The PDK used here is ASAP7 with modified .lib files: the timing, capacitance and power values were changed, while the .lef, .gds and wire RC files are unchanged. All results below are for the modified .lib, and differ from what the original PDK gives.

<file path="src/rtl/pipeline_controller_if.sv">
// Stall/flush control bundle between the hazard sources and the pipeline.
// master: the controller (hazard/memory status in, enables/flushes/counters out); slave: the other side.
interface pipeline_controller_if #(
   parameter int CNT_W = 16
);
   logic             ihit;
   logic             dhit;
   logic             dmem_req_M;
   logic             lw_hazard;
   logic             mispredict_M;
   logic             halt_M;
   logic             pc_en;
   logic             en_IFID;
   logic             en_IDEX;
   logic             en_EXMEM;
   logic             en_MEMWB;
   logic             flush_IFID;
   logic             flush_IDEX;
   logic             flush_EXMEM;
   logic             mem_busy;
   logic             halt;
   logic [CNT_W-1:0] stall_cnt;
   logic [CNT_W-1:0] flush_cnt;
   logic [CNT_W-1:0] bubble_cnt;

   modport master (
      input  ihit, dhit, dmem_req_M, lw_hazard, mispredict_M, halt_M,
      output pc_en, en_IFID, en_IDEX, en_EXMEM, en_MEMWB,
      output flush_IFID, flush_IDEX, flush_EXMEM, mem_busy, halt,
      output stall_cnt, flush_cnt, bubble_cnt
   );

   modport slave (
      output ihit, dhit, dmem_req_M, lw_hazard, mispredict_M, halt_M,
      input  pc_en, en_IFID, en_IDEX, en_EXMEM, en_MEMWB,
      input  flush_IFID, flush_IDEX, flush_EXMEM, mem_busy, halt,
      input  stall_cnt, flush_cnt, bubble_cnt
   );
endinterface

</file>
<file path="src/rtl/pipeline_controller.sv">
// Five-stage pipeline stall/flush sequencer with sticky halt and saturating event counters.
// Ports: CLK, nRST (sync, active-low), bus (pipeline_controller_if.master).
module pipeline_controller #(
   parameter int CNT_W = 16
) (
   input  logic                  CLK,
   input  logic                  nRST,
   pipeline_controller_if.master bus
);
   typedef enum logic [1:0] {RUN, DWAIT, BUBBLE, HALT} state_t;

   state_t           state, state_n;
   logic             pc_en, en_ifid, en_idex, en_exmem, en_memwb;
   logic             fl_ifid, fl_idex, fl_exmem;
   logic             stall_inc, flush_inc, bubble_inc;
   logic             dmiss;
   logic [CNT_W-1:0] stall_cnt, flush_cnt, bubble_cnt;

   // DWAIT keeps freezing until dhit even if the request line drops.
   assign dmiss = !bus.dhit && (bus.dmem_req_M || state == DWAIT);

   always_comb begin
      state_n    = state;
      pc_en      = 1'b0;
      en_ifid    = 1'b0;
      en_idex    = 1'b0;
      en_exmem   = 1'b0;
      en_memwb   = 1'b0;
      fl_ifid    = 1'b0;
      fl_idex    = 1'b0;
      fl_exmem   = 1'b0;
      stall_inc  = 1'b0;
      flush_inc  = 1'b0;
      bubble_inc = 1'b0;
      if (!nRST) begin
         state_n = RUN;
      end else if (state == HALT) begin
         state_n = HALT;
      end else if (bus.halt_M) begin
         state_n = HALT;
      end else if (dmiss) begin
         state_n   = DWAIT;
         stall_inc = 1'b1;
      end else if (bus.mispredict_M) begin
         pc_en     = 1'b1;
         en_ifid   = 1'b1;
         en_idex   = 1'b1;
         en_exmem  = 1'b1;
         en_memwb  = 1'b1;
         fl_ifid   = 1'b1;
         fl_idex   = 1'b1;
         fl_exmem  = 1'b1;
         state_n   = RUN;
         flush_inc = 1'b1;
      end else if (bus.lw_hazard && state != BUBBLE) begin
         // One bubble per load: BUBBLE ignores the still-asserted hazard.
         en_idex    = 1'b1;
         fl_idex    = 1'b1;
         en_exmem   = 1'b1;
         en_memwb   = 1'b1;
         state_n    = BUBBLE;
         bubble_inc = 1'b1;
      end else if (!bus.ihit) begin
         en_ifid   = 1'b1;
         fl_ifid   = 1'b1;
         en_idex   = 1'b1;
         en_exmem  = 1'b1;
         en_memwb  = 1'b1;
         state_n   = RUN;
         stall_inc = 1'b1;
      end else begin
         pc_en    = 1'b1;
         en_ifid  = 1'b1;
         en_idex  = 1'b1;
         en_exmem = 1'b1;
         en_memwb = 1'b1;
         state_n  = RUN;
      end
   end

   always_ff @(posedge CLK) begin
      if (!nRST) begin
         state      <= RUN;
         stall_cnt  <= '0;
         flush_cnt  <= '0;
         bubble_cnt <= '0;
      end else begin
         state <= state_n;
         if (stall_inc && stall_cnt != '1)
            stall_cnt <= stall_cnt + CNT_W'(1);
         if (flush_inc && flush_cnt != '1)
            flush_cnt <= flush_cnt + CNT_W'(1);
         if (bubble_inc && bubble_cnt != '1)
            bubble_cnt <= bubble_cnt + CNT_W'(1);
      end
   end

   assign bus.pc_en       = pc_en;
   assign bus.en_IFID     = en_ifid;
   assign bus.en_IDEX     = en_idex;
   assign bus.en_EXMEM    = en_exmem;
   assign bus.en_MEMWB    = en_memwb;
   assign bus.flush_IFID  = fl_ifid;
   assign bus.flush_IDEX  = fl_idex;
   assign bus.flush_EXMEM = fl_exmem;
   assign bus.mem_busy    = (state == DWAIT);
   assign bus.halt        = (state == HALT);
   assign bus.stall_cnt   = stall_cnt;
   assign bus.flush_cnt   = flush_cnt;
   assign bus.bubble_cnt  = bubble_cnt;
endmodule
</file>
<file path="src/flat_wrapper.sv">
// flat-port wrapper written by rule: the top's interface ports become plain ports
module pipeline_controller_flat 
#(
   parameter int CNT_W = 16
)
  (CLK, nRST, bus_ihit, bus_dhit, bus_dmem_req_M, bus_lw_hazard, bus_mispredict_M, bus_halt_M, bus_pc_en, bus_en_IFID, bus_en_IDEX, bus_en_EXMEM, bus_en_MEMWB, bus_flush_IFID, bus_flush_IDEX, bus_flush_EXMEM, bus_mem_busy, bus_halt, bus_stall_cnt, bus_flush_cnt, bus_bubble_cnt);
  pipeline_controller_if #(.CNT_W(CNT_W)) bus_i ();
  input  logic CLK;
  input  logic nRST;
  input wire logic [$bits(bus_i.ihit)-1:0] bus_ihit;
  input wire logic [$bits(bus_i.dhit)-1:0] bus_dhit;
  input wire logic [$bits(bus_i.dmem_req_M)-1:0] bus_dmem_req_M;
  input wire logic [$bits(bus_i.lw_hazard)-1:0] bus_lw_hazard;
  input wire logic [$bits(bus_i.mispredict_M)-1:0] bus_mispredict_M;
  input wire logic [$bits(bus_i.halt_M)-1:0] bus_halt_M;
  output wire logic [$bits(bus_i.pc_en)-1:0] bus_pc_en;
  output wire logic [$bits(bus_i.en_IFID)-1:0] bus_en_IFID;
  output wire logic [$bits(bus_i.en_IDEX)-1:0] bus_en_IDEX;
  output wire logic [$bits(bus_i.en_EXMEM)-1:0] bus_en_EXMEM;
  output wire logic [$bits(bus_i.en_MEMWB)-1:0] bus_en_MEMWB;
  output wire logic [$bits(bus_i.flush_IFID)-1:0] bus_flush_IFID;
  output wire logic [$bits(bus_i.flush_IDEX)-1:0] bus_flush_IDEX;
  output wire logic [$bits(bus_i.flush_EXMEM)-1:0] bus_flush_EXMEM;
  output wire logic [$bits(bus_i.mem_busy)-1:0] bus_mem_busy;
  output wire logic [$bits(bus_i.halt)-1:0] bus_halt;
  output wire logic [$bits(bus_i.stall_cnt)-1:0] bus_stall_cnt;
  output wire logic [$bits(bus_i.flush_cnt)-1:0] bus_flush_cnt;
  output wire logic [$bits(bus_i.bubble_cnt)-1:0] bus_bubble_cnt;
  assign bus_i.ihit = bus_ihit;
  assign bus_i.dhit = bus_dhit;
  assign bus_i.dmem_req_M = bus_dmem_req_M;
  assign bus_i.lw_hazard = bus_lw_hazard;
  assign bus_i.mispredict_M = bus_mispredict_M;
  assign bus_i.halt_M = bus_halt_M;
  assign bus_pc_en = bus_i.pc_en;
  assign bus_en_IFID = bus_i.en_IFID;
  assign bus_en_IDEX = bus_i.en_IDEX;
  assign bus_en_EXMEM = bus_i.en_EXMEM;
  assign bus_en_MEMWB = bus_i.en_MEMWB;
  assign bus_flush_IFID = bus_i.flush_IFID;
  assign bus_flush_IDEX = bus_i.flush_IDEX;
  assign bus_flush_EXMEM = bus_i.flush_EXMEM;
  assign bus_mem_busy = bus_i.mem_busy;
  assign bus_halt = bus_i.halt;
  assign bus_stall_cnt = bus_i.stall_cnt;
  assign bus_flush_cnt = bus_i.flush_cnt;
  assign bus_bubble_cnt = bus_i.bubble_cnt;
  pipeline_controller #(.CNT_W(CNT_W)) u_core (.CLK(CLK), .nRST(nRST), .bus(bus_i));
endmodule
</file>
<file path="config.mk">
export PLATFORM = asap7
export DESIGN_NAME = pipeline_controller_flat
export DESIGN_NICKNAME = d
export VERILOG_FILES = /design/src/rtl/pipeline_controller_if.sv /design/src/rtl/pipeline_controller.sv /design/src/flat_wrapper.sv
export SDC_FILE = /design/constraint.sdc
export NUM_CORES = 1
export LEC_CHECK = 0
export ABC_AREA = 1
export BUFFER_PORTS_ARGS = -buffer_cell BUFx4_ASAP7_75t_R
export CAP_MARGIN = 20
export CORE_ASPECT_RATIO = 0.75
export CORE_UTILIZATION = 29
export CORNER = TC
export DETAILED_ROUTE_END_ITERATION = 12
export GPL_ROUTABILITY_DRIVEN = 0
export GPL_TIMING_DRIVEN = 0
export SLEW_MARGIN = 30
export SYNTH_ARGS = -nofsm -noshare
export SYNTH_HDL_FRONTEND = slang
export SYNTH_SLANG_ARGS = --single-unit
export TC_NLDM_LIB_FILES = /design/modified/asap7sc7p5t_AO_RVT_TT_nldm_211120.lib /design/modified/asap7sc7p5t_INVBUF_RVT_TT_nldm_220122.lib /design/modified/asap7sc7p5t_OA_RVT_TT_nldm_211120.lib /design/modified/asap7sc7p5t_SIMPLE_RVT_TT_nldm_211120.lib /design/modified/asap7sc7p5t_SEQ_RVT_TT_nldm_220123.lib
export TNS_END_PERCENT = 1
</file>
<file path="constraint.sdc">
# times in ps, capacitances in fF
create_clock -name CLK -period 470 [get_ports CLK]
set_input_delay 47 -clock CLK [delete_from_list [all_inputs] [get_ports CLK]]
set_output_delay 47 -clock CLK [all_outputs]
set_load 5 [all_outputs]
</file>
<file path="asap7_excerpts/config.mk">
# Excerpt of asap7/config.mk
# A value set with ?= is a default, which the design's own settings replace.
export DONT_USE_CELLS          = *x1p*_ASAP7* *xp*_ASAP7*
export DONT_USE_CELLS          += SDF* ICG*
export PLACE_DENSITY ?= 0.60
export MIN_ROUTING_LAYER       ?= M2
export MIN_CLK_ROUTING_LAYER   ?= M4
export MAX_ROUTING_LAYER       ?= M7
</file>
<file path="asap7_excerpts/tech.lef">
# Excerpt of asap7/lef/asap7_tech_1x_201209.lef
LAYER M1
  TYPE ROUTING ;
  DIRECTION VERTICAL ;
  PITCH 0.036 ;
  WIDTH 0.018 ;
END M1
LAYER M2
  TYPE ROUTING ;
  DIRECTION HORIZONTAL ;
  WIDTH 0.018 ;
  PITCH 0.045 0.036 ;
END M2
LAYER M3
  TYPE ROUTING ;
  DIRECTION VERTICAL ;
  PITCH 0.036 ;
  WIDTH 0.018 ;
END M3
LAYER M4
  TYPE ROUTING ;
  DIRECTION HORIZONTAL ;
  PITCH 0.048 ;
  WIDTH 0.024 ;
END M4
LAYER M5
  TYPE ROUTING ;
  DIRECTION VERTICAL ;
  PITCH 0.048 ;
  WIDTH 0.024 ;
END M5
LAYER M6
  TYPE ROUTING ;
  DIRECTION HORIZONTAL ;
  PITCH 0.064 ;
  WIDTH 0.032 ;
END M6
LAYER M7
  TYPE ROUTING ;
  DIRECTION VERTICAL ;
  PITCH 0.064 ;
  WIDTH 0.032 ;
  TYPE ROUTING ;
  DIRECTION VERTICAL ;
END M7
# Excerpt of asap7/lef/asap7sc7p5t_28_R_1x_220121a.lef
SITE asap7sc7p5t
  CLASS CORE ;
  SIZE 0.054 BY 0.270 ;
END asap7sc7p5t
</file>
<file path="asap7_excerpts/setRC.tcl">
# Excerpt of asap7/setRC.tcl
# Resistance in kohm and capacitance in fF, per um of wire. Final timing uses extracted values instead.
set_layer_rc -layer M2 -resistance 4.62311E-02 -capacitance 1.84542E-01
set_layer_rc -layer M3 -resistance 3.63251E-02 -capacitance 1.53955E-01
set_layer_rc -layer M4 -resistance 2.03083E-02 -capacitance 1.89434E-01
set_layer_rc -layer M5 -resistance 1.93005E-02 -capacitance 1.71593E-01
set_layer_rc -layer M6 -resistance 1.18619E-02 -capacitance 1.76146E-01
set_layer_rc -layer M7 -resistance 1.25311E-02 -capacitance 1.47030E-01
set_wire_rc -signal -resistance 3.23151E-02 -capacitance 1.73323E-01
set_wire_rc -clock -resistance 5.13971E-02 -capacitance 1.44549E-01
</file>
<file path="asap7_excerpts/modified/cells.lib">
/* modified .lib (not the original values) */
/* An excerpt, not the whole library; the values are the modified ones that the flow read. It holds,
   for a selection of cell families, the type with the most total area after synthesis of the first
   run. It also covers part of the worst setup path after synthesis of the first run. Some of that
   path's arcs have their delay table, with only the index points near the path's slews and loads.
   The other tables are samples, cut to their first index points. Units and nominal conditions, the
   same in each file, are given once. Everything else is left out. */
/* /design/modified/asap7sc7p5t_AO_RVT_TT_nldm_211120.lib (modified) */
library (asap7sc7p5t_AO_RVT_TT_nldm_211120) {
  delay_model : table_lookup;
  capacitive_load_unit (1,ff);
  leakage_power_unit : "1pW";
  time_unit : "1ps";
  voltage_unit : "1V";
  input_threshold_pct_fall : 50;
  input_threshold_pct_rise : 50;
  nom_voltage : 0.7;
  output_threshold_pct_fall : 50;
  output_threshold_pct_rise : 50;
  slew_lower_threshold_pct_fall : 10;
  slew_lower_threshold_pct_rise : 10;
  slew_upper_threshold_pct_fall : 90;
  slew_upper_threshold_pct_rise : 90;
  lu_table_template (delay_template_7x7_x1) {
    variable_1 : input_net_transition;
    variable_2 : total_output_net_capacitance;
  }
  cell (AOI21x1_ASAP7_75t_R) {
    area : 0.11664;
    leakage_power () {
      value : 133.307;
    }
    pin (Y) {
      direction : output;
      function : "(!A1 * !B) + (!A2 * !B)";
      max_capacitance : 23.04;
      timing () {
        related_pin : "A1";
        timing_sense : negative_unate;
        timing_type : combinational;
        cell_rise (delay_template_7x7_x1) {
          index_1 ("5, 10, 20");
          index_2 ("0.36, 0.72");
          values ( \
            "13.4873, 16.0096", \
            "15.5461, 18.0444", \
            "18.6178, 21.6254" \
          );
        }
      }
    }
    pin (A1) {
      direction : input;
      capacitance : 1.44628;
    }
    pin (A2) {
      direction : input;
      capacitance : 1.25228;
    }
    pin (B) {
      direction : input;
      capacitance : 1.47468;
    }
  }
}
/* /design/modified/asap7sc7p5t_INVBUF_RVT_TT_nldm_220122.lib (modified) */
library (asap7sc7p5t_INVBUF_RVT_TT_nldm_211120) {
  lu_table_template (delay_template_7x7_x1) {
    variable_1 : input_net_transition;
    variable_2 : total_output_net_capacitance;
  }
  cell (BUFx2_ASAP7_75t_R) {
    area : 0.0729;
    leakage_power () {
      value : 126.876;
    }
    pin (Y) {
      direction : output;
      function : "A";
      max_capacitance : 92.16;
    }
    pin (A) {
      direction : input;
      capacitance : 0.539622;
    }
  }
  cell (BUFx3_ASAP7_75t_R) {
    area : 0.08748;
    pin (Y) {
      direction : output;
      function : "A";
      max_capacitance : 92.16;
      timing () {
        related_pin : "A";
        timing_sense : positive_unate;
        timing_type : combinational;
        cell_rise (delay_template_7x7_x1) {
          index_1 ("10, 20");
          index_2 ("5.76, 11.52");
          values ( \
            "23.959, 31.9227", \
            "27.2306, 35.1088" \
          );
        }
      }
    }
    pin (A) {
      direction : input;
      capacitance : 0.635886;
    }
  }
  cell (INVx1_ASAP7_75t_R) {
    area : 0.04374;
    leakage_power () {
      value : 36.8343;
    }
    pin (Y) {
      direction : output;
      function : "!A";
      max_capacitance : 46.08;
    }
    pin (A) {
      direction : input;
      capacitance : 0.886497;
    }
  }
  cell (INVx2_ASAP7_75t_R) {
    area : 0.05832;
    pin (Y) {
      direction : output;
      function : "!A";
      max_capacitance : 92.16;
      timing () {
        related_pin : "A";
        timing_sense : negative_unate;
        timing_type : combinational;
        cell_rise (delay_template_7x7_x1) {
          index_1 ("20, 40, 80");
          index_2 ("2.88, 5.76, 11.52");
          values ( \
            "23.7107, 33.2488, 51.3806", \
            "32.1336, 44.4979, 63.3603", \
            "43.5882, 60.9605, 86.1904" \
          );
        }
      }
    }
    pin (A) {
      direction : input;
      capacitance : 1.70572;
    }
  }
}
/* /design/modified/asap7sc7p5t_OA_RVT_TT_nldm_211120.lib (modified) */
library (asap7sc7p5t_OA_RVT_TT_nldm_211120) {
  lu_table_template (delay_template_7x7_x1) {
    variable_1 : input_net_transition;
    variable_2 : total_output_net_capacitance;
  }
  cell (OAI21x1_ASAP7_75t_R) {
    area : 0.11664;
    leakage_power () {
      value : 70.0425;
    }
    pin (Y) {
      direction : output;
      function : "(!A1 * !A2) + (!B)";
      max_capacitance : 46.08;
      timing () {
        related_pin : "A1";
        timing_sense : negative_unate;
        timing_type : combinational;
        cell_rise (delay_template_7x7_x1) {
          index_1 ("5, 10, 20");
          index_2 ("0.72, 1.44, 2.88");
          values ( \
            "16.8405, 21.4857, 30.7046", \
            "19.3132, 24.005, 33.2822", \
            "24.4422, 29.3775, 38.6869" \
          );
        }
      }
    }
    pin (A1) {
      direction : input;
      capacitance : 1.31263;
    }
    pin (A2) {
      direction : input;
      capacitance : 1.12395;
    }
    pin (B) {
      direction : input;
      capacitance : 1.47581;
    }
  }
}
/* /design/modified/asap7sc7p5t_SIMPLE_RVT_TT_nldm_211120.lib (modified) */
library (asap7sc7p5t_SIMPLE_RVT_TT_nldm_211120) {
  lu_table_template (delay_template_7x7_x1) {
    variable_1 : input_net_transition;
    variable_2 : total_output_net_capacitance;
  }
  power_lut_template (power_template_7x7_x1) {
    variable_1 : input_transition_time;
    variable_2 : total_output_net_capacitance;
  }
  cell (AND3x1_ASAP7_75t_R) {
    area : 0.08748;
    leakage_power () {
      value : 51.3876;
    }
    pin (Y) {
      direction : output;
      function : "(A * B * C)";
      max_capacitance : 46.08;
      timing () {
        related_pin : "B";
        timing_sense : positive_unate;
        timing_type : combinational;
        cell_rise (delay_template_7x7_x1) {
          index_1 ("40, 80");
          index_2 ("2.88, 5.76");
          values ( \
            "46.3326, 59.8821", \
            "53.1563, 66.9098" \
          );
        }
      }
      internal_power () {
        related_pin : "C";
        rise_power (power_template_7x7_x1) {
          index_1 ("5, 10, 20");
          index_2 ("0.72, 1.44, 2.88");
          values ( \
            "0.0990343, 0.103354, 0.107998", \
            "0.0957776, 0.0998997, 0.104571", \
            "0.0909765, 0.0947164, 0.0970367" \
          );
        }
      }
    }
    pin (A) {
      direction : input;
      capacitance : 0.701808;
    }
    pin (B) {
      direction : input;
      capacitance : 0.658088;
    }
    pin (C) {
      direction : input;
      capacitance : 0.657225;
    }
  }
  cell (NAND2x1_ASAP7_75t_R) {
    area : 0.08748;
    leakage_power () {
      value : 96.7096;
    }
    pin (Y) {
      direction : output;
      function : "(!A) + (!B)";
      max_capacitance : 46.08;
      timing () {
        related_pin : "B";
        timing_sense : negative_unate;
        timing_type : combinational;
        cell_rise (delay_template_7x7_x1) {
          index_1 ("20, 40");
          index_2 ("0.72, 1.44");
          values ( \
            "21.9589, 27.6868", \
            "29.3302, 37.1453" \
          );
        }
      }
    }
    pin (A) {
      direction : input;
      capacitance : 1.0892;
    }
    pin (B) {
      direction : input;
      capacitance : 1.08936;
    }
  }
  cell (NOR2x1_ASAP7_75t_R) {
    area : 0.08748;
    leakage_power () {
      value : 59.0852;
    }
    pin (Y) {
      direction : output;
      function : "(!A * !B)";
      max_capacitance : 46.08;
      timing () {
        related_pin : "B";
        timing_sense : negative_unate;
        timing_type : combinational;
        cell_fall (delay_template_7x7_x1) {
          index_1 ("20, 40, 80");
          index_2 ("1.44, 2.88");
          values ( \
            "23.1412, 30.9925", \
            "30.5361, 40.8787", \
            "40.4984, 54.7629" \
          );
        }
      }
    }
    pin (A) {
      direction : input;
      capacitance : 1.20163;
    }
    pin (B) {
      direction : input;
      capacitance : 1.22062;
    }
  }
  cell (OR2x2_ASAP7_75t_R) {
    area : 0.08748;
    leakage_power () {
      value : 139.673;
    }
    pin (Y) {
      direction : output;
      function : "(A) + (B)";
      max_capacitance : 92.16;
      timing () {
        related_pin : "A";
        timing_sense : positive_unate;
        timing_type : combinational;
        cell_rise (delay_template_7x7_x1) {
          index_1 ("5, 10, 20");
          index_2 ("1.44, 2.88");
          values ( \
            "29.1566, 34.473", \
            "31.9366, 37.2782", \
            "37.2431, 42.5158" \
          );
        }
      }
    }
    pin (A) {
      direction : input;
      capacitance : 0.547254;
    }
    pin (B) {
      direction : input;
      capacitance : 0.562425;
    }
  }
  cell (XOR2x2_ASAP7_75t_R) {
    area : 0.16038;
    leakage_power () {
      value : 126.826;
    }
    pin (Y) {
      direction : output;
      function : "(A * !B) + (!A * B)";
      max_capacitance : 92.16;
      timing () {
        related_pin : "A";
        timing_sense : positive_unate;
        timing_type : combinational;
        when : "!B";
        cell_rise (delay_template_7x7_x1) {
          index_1 ("5, 10");
          index_2 ("1.44, 2.88, 5.76");
          values ( \
            "27.3248, 31.959, 39.9012", \
            "28.7558, 33.3868, 41.3288" \
          );
        }
      }
      internal_power () {
        related_pin : "B";
        when : "!A";
        rise_power (power_template_7x7_x1) {
          index_1 ("5, 10, 20");
          index_2 ("1.44, 2.88");
          values ( \
            "0.295108, 0.304337", \
            "0.290931, 0.30067", \
            "0.286777, 0.295449" \
          );
        }
      }
    }
    pin (A) {
      direction : input;
      capacitance : 1.07738;
    }
    pin (B) {
      direction : input;
      capacitance : 1.13728;
    }
  }
}
/* /design/modified/asap7sc7p5t_SEQ_RVT_TT_nldm_220123.lib (modified) */
library (asap7sc7p5t_SEQ_RVT_TT_nldm_220123) {
  lu_table_template (delay_template_7x7) {
    variable_1 : input_net_transition;
    variable_2 : total_output_net_capacitance;
  }
  power_lut_template (passive_power_template_7x1) {
    variable_1 : input_transition_time;
  }
  cell (DFFHQNx1_ASAP7_75t_R) {
    area : 0.2916;
    leakage_power () {
      value : 151.626;
    }
    pin (QN) {
      direction : output;
      function : "IQN";
      max_capacitance : 46.08;
      timing () {
        related_pin : "CLK";
        timing_sense : non_unate;
        timing_type : rising_edge;
        cell_fall (delay_template_7x7) {
          index_1 ("5, 10");
          index_2 ("2.88, 5.76");
          values ( \
            "61.8921, 74.9398", \
            "63.7173, 76.7653" \
          );
        }
      }
    }
    pin (CLK) {
      direction : input;
      capacitance : 0.626652;
      internal_power () {
        when : "(!D * !QN)";
        fall_power (passive_power_template_7x1) {
          index_1 ("5, 10, 20");
          values ( \
            "0.803372, 0.798567, 0.790308" \
          );
        }
      }
    }
    pin (D) {
      direction : input;
      capacitance : 0.737645;
    }
    ff (IQN,IQNN) {
      clocked_on : "CLK";
      next_state : "!D";
    }
  }
}
</file>
The following results are with the modified .lib, not the original.
## Use of the excerpt's cells after synthesis of the first run

Instances and area:

| cell type | count | area (um^2) |
|---|---|---|
| DFFHQNx1 | 50 | 14.580 |
| AND3x1 | 47 | 4.112 |
| XOR2x2 | 23 | 3.689 |
| OAI21x1 | 31 | 3.616 |
| NAND2x1 | 36 | 3.149 |
| NOR2x1 | 32 | 2.799 |
| INVx1 | 63 | 2.756 |
| AOI21x1 | 22 | 2.566 |
| BUFx2 | 13 | 0.948 |
| BUFx3 | 3 | 0.262 |
| INVx2 | 4 | 0.233 |
| OR2x2 | 2 | 0.175 |
| other types (8) | 74 | 7.173 |
| total | 400 | 46.058 |

## Worst setup path after synthesis of the first run, arc by arc

Ideal clock, no wire load.

| start of the path | value |
|---|---|
| path type | flip-flop to flip-flop |
| clock arrival at the launching flip-flop | 0.0 ps |

Arcs:

| cell type | pins | edges | input transition (ps) | fanout | load capacitance (fF) | cell delay (ps) |
|---|---|---|---|---|---|---|
| DFFHQNx1 | CLK to QN | rise to fall | 0.0 | 4 | 5.38 | 71.4 |
| INVx2 | A to Y | fall to rise | 53.2 | 2 | 5.66 | 49.4 |
| AND3x1 | B to Y | rise to rise | 58.4 | 5 | 3.57 | 52.8 |
| AND2x2 | A to Y | rise to rise | 42.9 | 7 | 5.51 | 42.1 |
| AND4x1 | A to Y | rise to rise | 33.6 | 1 | 0.64 | 37.9 |
| BUFx3 | A to Y | rise to rise | 17.9 | 7 | 6.36 | 27.4 |
| NOR2x1 | B to Y | rise to fall | 23.0 | 3 | 2.80 | 32.0 |
| BUFx3 | A to Y | fall to fall | 53.5 | 10 | 10.89 | 43.9 |
| NAND2x1 | B to Y | fall to rise | 29.9 | 1 | 0.70 | 25.4 |
| AND3x1 | A to Y | rise to rise | 26.5 | 1 | 0.74 | 31.6 |

| end of the path | value |
|---|---|
| arrival | 413.9 ps |
| data required time | 448.1 ps |
| path slack | 34.2 ps |

The following results are with the modified .lib, not the original.
==> metrics.txt, run 1 <==
clock latency on the worst-skew pair approximately 64 ps; placed inst area 55.0 um2; most frequent cells in the layout BUFx4 (70), INVx1 (63), DFFHQNx1 (50); skew final 5.43 ps; CP max FO 6; first-pass GRT wire length 1590 um; average wire per standard cell ~1.8 um; Synth Warn # 1; num rows 40; Slew @ Worst Pin around 150 ps; xor-xnor portion of the synthesized cell area under 10%; H-tree level count 2; routed wl M4 67 um; clock sinks 50; DP Wirelength 752 um; Hold Crit Start nRST; post-synth cell types 20; Max-Cap Viols 0; # setup viols final 0; WP buf/inv 2; Worst VDD drop 0.00171 V; drt initial violations 60; syn_nets 408; Port Buf Inserts between 60 and 70; post-synthesis sequential area ratio around a third; critical path class flip-flop to output pin; M2 WL approximately 450 um; data required time of the critical path 423 ps; core box area between 150 and 200 um2; Crit Reg-Reg Endpoint u_core.bus.bubble_cnt[10]; Max Fclk 2210 MHz; CTS max path bufs 2; power per cell area between 5000 and 6000 mW/mm2; Routed WL 979 um; vias in the first global route between 3,000 and 4,000; worst-path cell chain INVx1, OAI21x1, NAND2x2, AND2x2, OA21x2, OA21x2, BUFx4; P&R area growth vs syn 22.0%; DP Worst Slack 0.709 ps; mapped cell area between 40 and 50 um2; Period minus WS final between 400 and 500 ps; drt drc 0; reg2reg path depth 9; Pre-antenna DRT Iters 2; R2R Path Start u_core.bus.bubble_cnt[0]; Worst-path clk slew 33 ps; Top delay family on crit path compound AO/OA/AOI/OAI gates; adder-cell share of the synthesized area 0%; via count 3,423; die height 12.9 um; largest family of logic cells by synthesized area simple AND/OR/NAND/NOR gates; Final ANT Viol Nets 0; total CTS buffers 5; CP Data Arrival Time slightly above 400 ps; Slowest-stage cell, CP DFFHQNx1; Initial Util between 20% and 30%; CTS Root Cell BUFx4; CP startpoint kind flip-flop; Setup TNS Final 0 ps; register bit total from synthesis 50; max-slew violations 0; largest net degree at the start of global routing 16; die width about 17 um; peak per-stage delay on the critical path 73 ps; Vias/cell 6.16; Net count, final about 480; Tcrit/Tclk final between 90% and 100%; M3 WL post-DR 438 um; CTS tree built; Hold Path Class input port to flip-flop; Die ar. around 210 um2; layout cell share with drive strength beyond 1 a little over a third; final core utilization between 30% and 40%; Top Ports 66; GRT Overall Usage under 10%; # diodes 0; post-synthesis compound-gate area fraction about a fifth; post-route cell area approximately 56 um2; Final WS setup between 15 and 20 ps; Rel. slew slack 52.5%; hold endpoint u_core.bus.bubble_cnt[5]; Worst path depth 7; Mapped Cells 400; Final Hold Vio Count 0; R2R setup slack 28 ps; GRT overflow 0; CP Capture Type output pin; RSZ-0062 raised after global routing no; hold depth 3; commonest non-fill, non-tap cell in the layout BUFx4; Avg Inst Size Synth roughly 0.12 um2; CTS Hold Bufs 0; status finished, final reports clean; simple-gate share of the synthesized area 31.1%; Static Leakage 0.0436 uW; most used cell along the critical path OA21x2
## cell families (layout without fill, tap and decap cells)
kind of cell	after synthesis	after routing
AO/OA/AOI/OAI	81	81
buffers and inverters	84	160
flip-flops	50	50
AND/OR/NAND/NOR	160	160
XOR/XNOR	25	25
## layer usage
metal / share of wire [%] / global-route usage [%]
M2: 46 / 13.8
M3: 45 / 10.6
M7: 0 / 0
M5: 2.7 / 1.46
M4: 6.8 / 2.09
M6: 0 / 0
## registers in the layout, indices dropped and copies added (netlist names)
name and flops:
u_core.bus.bubble_cnt 16, u_core.bus.flush_cnt 16, u_core.bus.stall_cnt 16, u_core.state 2
## through the flow
step	instances	power [uW]	hold WS (ps)
detailed placement	545	220	86.2
CTS	553	294	38.9
global route	556	300	39.1
finish	556	293	40.4
global placement	545	219	83.3
floorplan	400	210	78.7
## worst reg2reg max path: cells and delay by family (launching register included)
kind / cells / stage delay [ps]
flip-flops: 1 / 78
buffers and inverters: 3 / 111
AND/OR/NAND/NOR: 6 / 241
## report_power, final
group / leakage [uW] / switching, uW / internal [uW]
combinational: 0.0357 / 18.9 / 15.2
clock: 0.000702 / 54.1 / 26.8
sequential: 0.00724 / 1.72 / 177
## cells in the mapped netlist, drive strengths merged
cell type,count,area [um2]
DFFHQN,50,14.6
NOR2,33,2.95
XNOR2,2,0.321
AND3,47,4.11
OAI21,31,3.62
NAND3,2,0.321
AO21,18,1.57
OA21,10,1.02
NAND2,36,3.15
XOR2,23,3.69
AND4,10,1.02
OR2,2,0.175
INV,67,2.99
BUF,17,1.36
AND2,30,2.62
AOI21,22,2.57
## final cells by class
class / count / area (um2)
Fill cell: 788 / 101
Multi-Input combinational cell: 266 / 27.2
Sequential cell: 50 / 14.6
Timing Repair Buffer: 69 / 7.04
Inverter: 67 / 2.99
Tap cell: 80 / 2.33
Buffer: 17 / 1.36
Clock buffer: 5 / 0.510
Clock inverter: 2 / 0.175
## repair_timing
action / 4_1_cts / 5_1_grt
setup endpoints to repair: 2 / 5
gates resized for setup: 0 / 1
setup buffers: 1 / 3
pin swaps: 1 / 4
## worst max path at each step
stage	start	end	slack, ps
finish	u_core.state[1]	bus_pc_en	17
global route	u_core.state[1]	bus_pc_en	0.6
CTS	u_core.state[1]	bus_pc_en	-0.2
detailed placement	u_core.state[0]	u_core.bus.stall_cnt[14]	0.7
global placement	u_core.state[0]	u_core.bus.stall_cnt[14]	8
floorplan	u_core.bus.bubble_cnt[1]	u_core.bus.bubble_cnt[10]	34
Note: power is estimated with default switching activity, not from simulation.
==> run 2: changes to the inputs <==
--- a/config.mk
+++ b/config.mk
@@ -5,7 +5,6 @@
 export SDC_FILE = /design/constraint.sdc
 export NUM_CORES = 1
 export LEC_CHECK = 0
-export ABC_AREA = 1
 export BUFFER_PORTS_ARGS = -buffer_cell BUFx4_ASAP7_75t_R
 export CAP_MARGIN = 20
 export CORE_ASPECT_RATIO = 0.75
The following results are with the modified .lib, not the original.
==> metrics.txt, run 2 <==
GRT overflow 0 (unchanged); NetSw 65.8 uW (was 74.7 uW); post-synthesis sequential area ratio 38.7% (was 31.7%); Synth top area share 38.7% (was 31.7%); CP Capture Type flip-flop (was output pin); CTS max path bufs 2 (unchanged); R2R setup slack -11 ps (was 28 ps); most frequent cells in the layout BUFx4 (69), INVx1 (58), DFFHQNx1 (48) (was BUFx4 (70), INVx1 (63), DFFHQNx1 (50)); critical path class flip-flop to flip-flop (was flip-flop to output pin); cell with the most instances after synthesis INVx1 (unchanged); Clk pwr share 28.1% (was 27.6%); GRT Overall Usage 5.42% (was 5.71%); first-pass GRT wire length 1260 um (was 1590 um); Post-synth top cells INVx1 (58), DFFHQNx1 (50), OR3x1 (29) (was INVx1 (63), DFFHQNx1 (50), AND3x1 (47)); H-tree level count 2 (unchanged); Hold Crit Start nRST (unchanged); clock latency on the worst-skew pair 62 ps (was 64 ps); Final Hold Vio Count 0 (unchanged); reg2reg path depth 7 (was 9); status finished, violations left (was finished, final reports clean); syn_nets 317 (was 408); Static Leakage 0.0398 uW (was 0.0436 uW); CTS Root Cell BUFx4 (unchanged); Avg Inst Size Synth 0.122 um2 (was 0.115 um2); Synth Warn # 1 (unchanged); Crit Reg-Reg Endpoint u_core.bus.stall_cnt[5] (was u_core.bus.bubble_cnt[10]); Die ar. 180 um2 (was 214 um2); Final WS setup -11.2 ps (was 17.0 ps); drt drc 0 (unchanged); Port Buf Inserts 64 (was 65); commonest non-fill, non-tap cell in the layout BUFx4 (unchanged); # diodes 0 (unchanged); worst-path cell chain OR5x1, OR4x2, OR2x6, NAND3x2, BUFx3, OAI21x1, OA211x2 (was INVx1, OAI21x1, NAND2x2, AND2x2, OA21x2, OA21x2, BUFx4); power per cell area 5820 mW/mm2 (was 5220 mW/mm2); failing checks negative setup slack; largest net degree at the start of global routing 15 (was 16); Net count, final 399 (was 484); Final ANT Viol Nets 0 (unchanged); leading register cell type out of synthesis DFFHQNx1 (unchanged); vias in the first global route 2,698 (was 3,230); Synth area leader DFFHQNx1 (unchanged); max-slew violations 0 (unchanged); clock sinks 50 (unchanged); peak per-stage delay on the critical path 101 ps (was 73 ps); Non-Filler Instances 463 (was 556); average wire per standard cell 1.71 um (was 1.76 um); hold endpoint u_core.bus.stall_cnt[13] (was u_core.bus.bubble_cnt[5]); skew final 4.96 ps (was 5.43 ps); via count 2,916 (was 3,423); DP Wirelength 604 um (was 752 um); Sw Share 23.4% (was 25.5%); Worst VDD drop 0.00155 V (was 0.00171 V); hold depth 3 (unchanged); Top Ports 66 (unchanged); Period minus WS final 481 ps (was 453 ps); CTS tree built (unchanged); Slowest-stage cell, CP OR5x1 (was DFFHQNx1); CP Data Arrival Time 542 ps (was 406 ps); R2R Path Start u_core.bus.stall_cnt[9] (was u_core.bus.bubble_cnt[0]); CTS Hold Bufs 0 (unchanged); combinational share of power 8.9% (was 11.6%); num rows 36 (was 40); Hold Path Class input port to flip-flop (unchanged); layout cell share with drive strength beyond 1 39.1% (was 34.9%); Pre-antenna DRT Iters 3 (was 2); Placed Cells incl. Taps 445 (was 545); die height 11.9 um (was 12.9 um); Synth async-reset ratio 0% (unchanged); die width 15.2 um (was 16.6 um); internal power 215 uW (was 219 uW); core box area 128 um2 (was 157 um2); Routed WL 791 um (was 979 um); CP max FO 4 (was 6); Mapped Cells 309 (was 400); top flop regs u_core.bus.bubble_cnt x16, u_core.bus.flush_cnt x16, u_core.bus.stall_cnt x16 (unchanged); post-synth cell types 27 (was 20); mapped cell area 37.7 um2 (was 46.1 um2); Max Fclk 2080 MHz (was 2210 MHz); register bit total from synthesis 50 (unchanged); drt initial violations 66 (was 60); RSZ-0062 raised after global routing yes (was no); Vias/cell 6.30 (was 6.16); total CTS buffers 5 (unchanged); Tcrit/Tclk final 102% (was 96.4%); data required time of the critical path 531 ps (was 423 ps); Slew @ Worst Pin 111 ps (was 152 ps); # setup viols final 8 (was 0); Rel. slew slack 65.5% (was 52.5%); Tot Pwr 281 uW (was 293 uW); Worst-path clk slew 34 ps (was 33 ps); Synth area leaders DFFHQNx1 (39%), INVx1 (6.7%), OR3x1 (6.7%) (was DFFHQNx1 (32%), AND3x1 (8.9%), XOR2x2 (8.0%)); Initial Util 29.5% (was 29.4%); fill count 655 (was 788); Max-Cap Viols 0 (unchanged); Worst Setup SP u_core.bus.stall_cnt[9] (was u_core.state[1]); Seq pwr share 63.0% (was 60.8%); P&R area growth vs syn 28.2% (was 22.0%); CP startpoint kind flip-flop (unchanged)
==> run 2: cell types whose count changed after synthesis, moves of 15 or more <==
cell / delta
NAND2x1: -22
OR4x1: +20
XOR2x2: -23
OR3x1: +29
AND3x1: -24
AOI21x1: -17
AND2x2: -15
NOR2x1: -23
==> run 2: routing by layer <==
metal  vias up  GRT usage, %  wire length, um
M7           -             0                0
M6           0             0                0
M5           0          1.72               32
M4          42          2.59               67
M3         144          9.79              340
M2        1525          12.5              351
M1        1205             -                -
==> run 2: per-stage QoR <==
stage | area [um2] | utilization (%) | hold WS (ps) | setup TNS (ps) | worst slack (ps)
2_1_floorplan | 37.7 | - | 72.9 | -21.6 | -13.6
3_3_place_gp | 46.3 | 36.3 | 78.6 | -464 | -36.4
3_5_place_dp | 46.3 | 36.3 | 79.1 | -496 | -37.4
4_1_cts | 47.7 | 37.4 | 49.2 | -43.0 | -11.7
5_1_grt | 48.3 | 37.9 | 49.4 | -120 | -18.5
6_report | 48.3 | 37.9 | 48.9 | -39.2 | -11.2
==> run 2: timing repair <==
| action | CTS | global route |
|---|---|---|
| setup buffers | 5 | 6 |
| pin swaps | 10 | 7 |
| resized for setup | 4 | 6 |
| endpoints found under the setup margin | 26 | 20 |
==> run 2: how the worst max path moves through the flow <==
| stage | slack (ps) | to | cells past startpoint |
|---|---|---|---|
| detailed placement | -37 | u_core.bus.stall_cnt[0] | 6 |
| CTS | -12 | u_core.bus.stall_cnt[5] | 7 |
| floorplan | -14 | u_core.bus.stall_cnt[0] | 6 |
| global placement | -36 | u_core.bus.stall_cnt[0] | 6 |
| finish | -11 | u_core.bus.stall_cnt[5] | 7 |
| global route | -18 | u_core.bus.stall_cnt[5] | 8 |
==> run 2: critical path: cells and delay by family, from the launching register on <==
| kind | cells | cell delay (ps) |
|---|---|---|
| buf+inv | 1 | 32 |
| simple gates | 4 | 288 |
| compound gates | 2 | 83 |
| flops | 1 | 75 |
==> run 2: power groups by stage <==
stage / combinational, uW / sequential, uW / clock [uW]
final: 25.1 / 177 / 79.0
after global routing: 26.2 / 177 / 84.3
after CTS: 25.1 / 177 / 81.3
after detailed placement: 24.0 / 185 / 0
after global placement: 23.9 / 185 / 0
after floorplan: 16.5 / 185 / 0
==> run 2: cell type report <==
| class | instances | area [um2] | share of cell area (%) |
|---|---|---|---|
| Multi-Input combinational cell | 189 | 20.0 | 41.3 |
| Clock buffer | 6 | 0.598 | 1.24 |
| Inverter | 59 | 2.60 | 5.37 |
| Timing Repair Buffer | 75 | 7.55 | 15.6 |
| Sequential cell | 50 | 14.6 | 30.2 |
| Tap cell | 72 | 2.10 | 4.34 |
| Buffer | 11 | 0.816 | 1.69 |
| Clock inverter | 1 | 0.0875 | 0.181 |
==> run 2: kinds of logic after synthesis <==
| kind of cell | Yosys count | share of synthesized area (%) |
|---|---|---|
| buffers and inverters | 70 | 9.05 |
| xor gates and xnor gates | 10 | 4.26 |
| AOI/OAI and AO/OA | 53 | 16.4 |
| DFF | 50 | 38.7 |
| and+or+nand+nor | 126 | 31.6 |
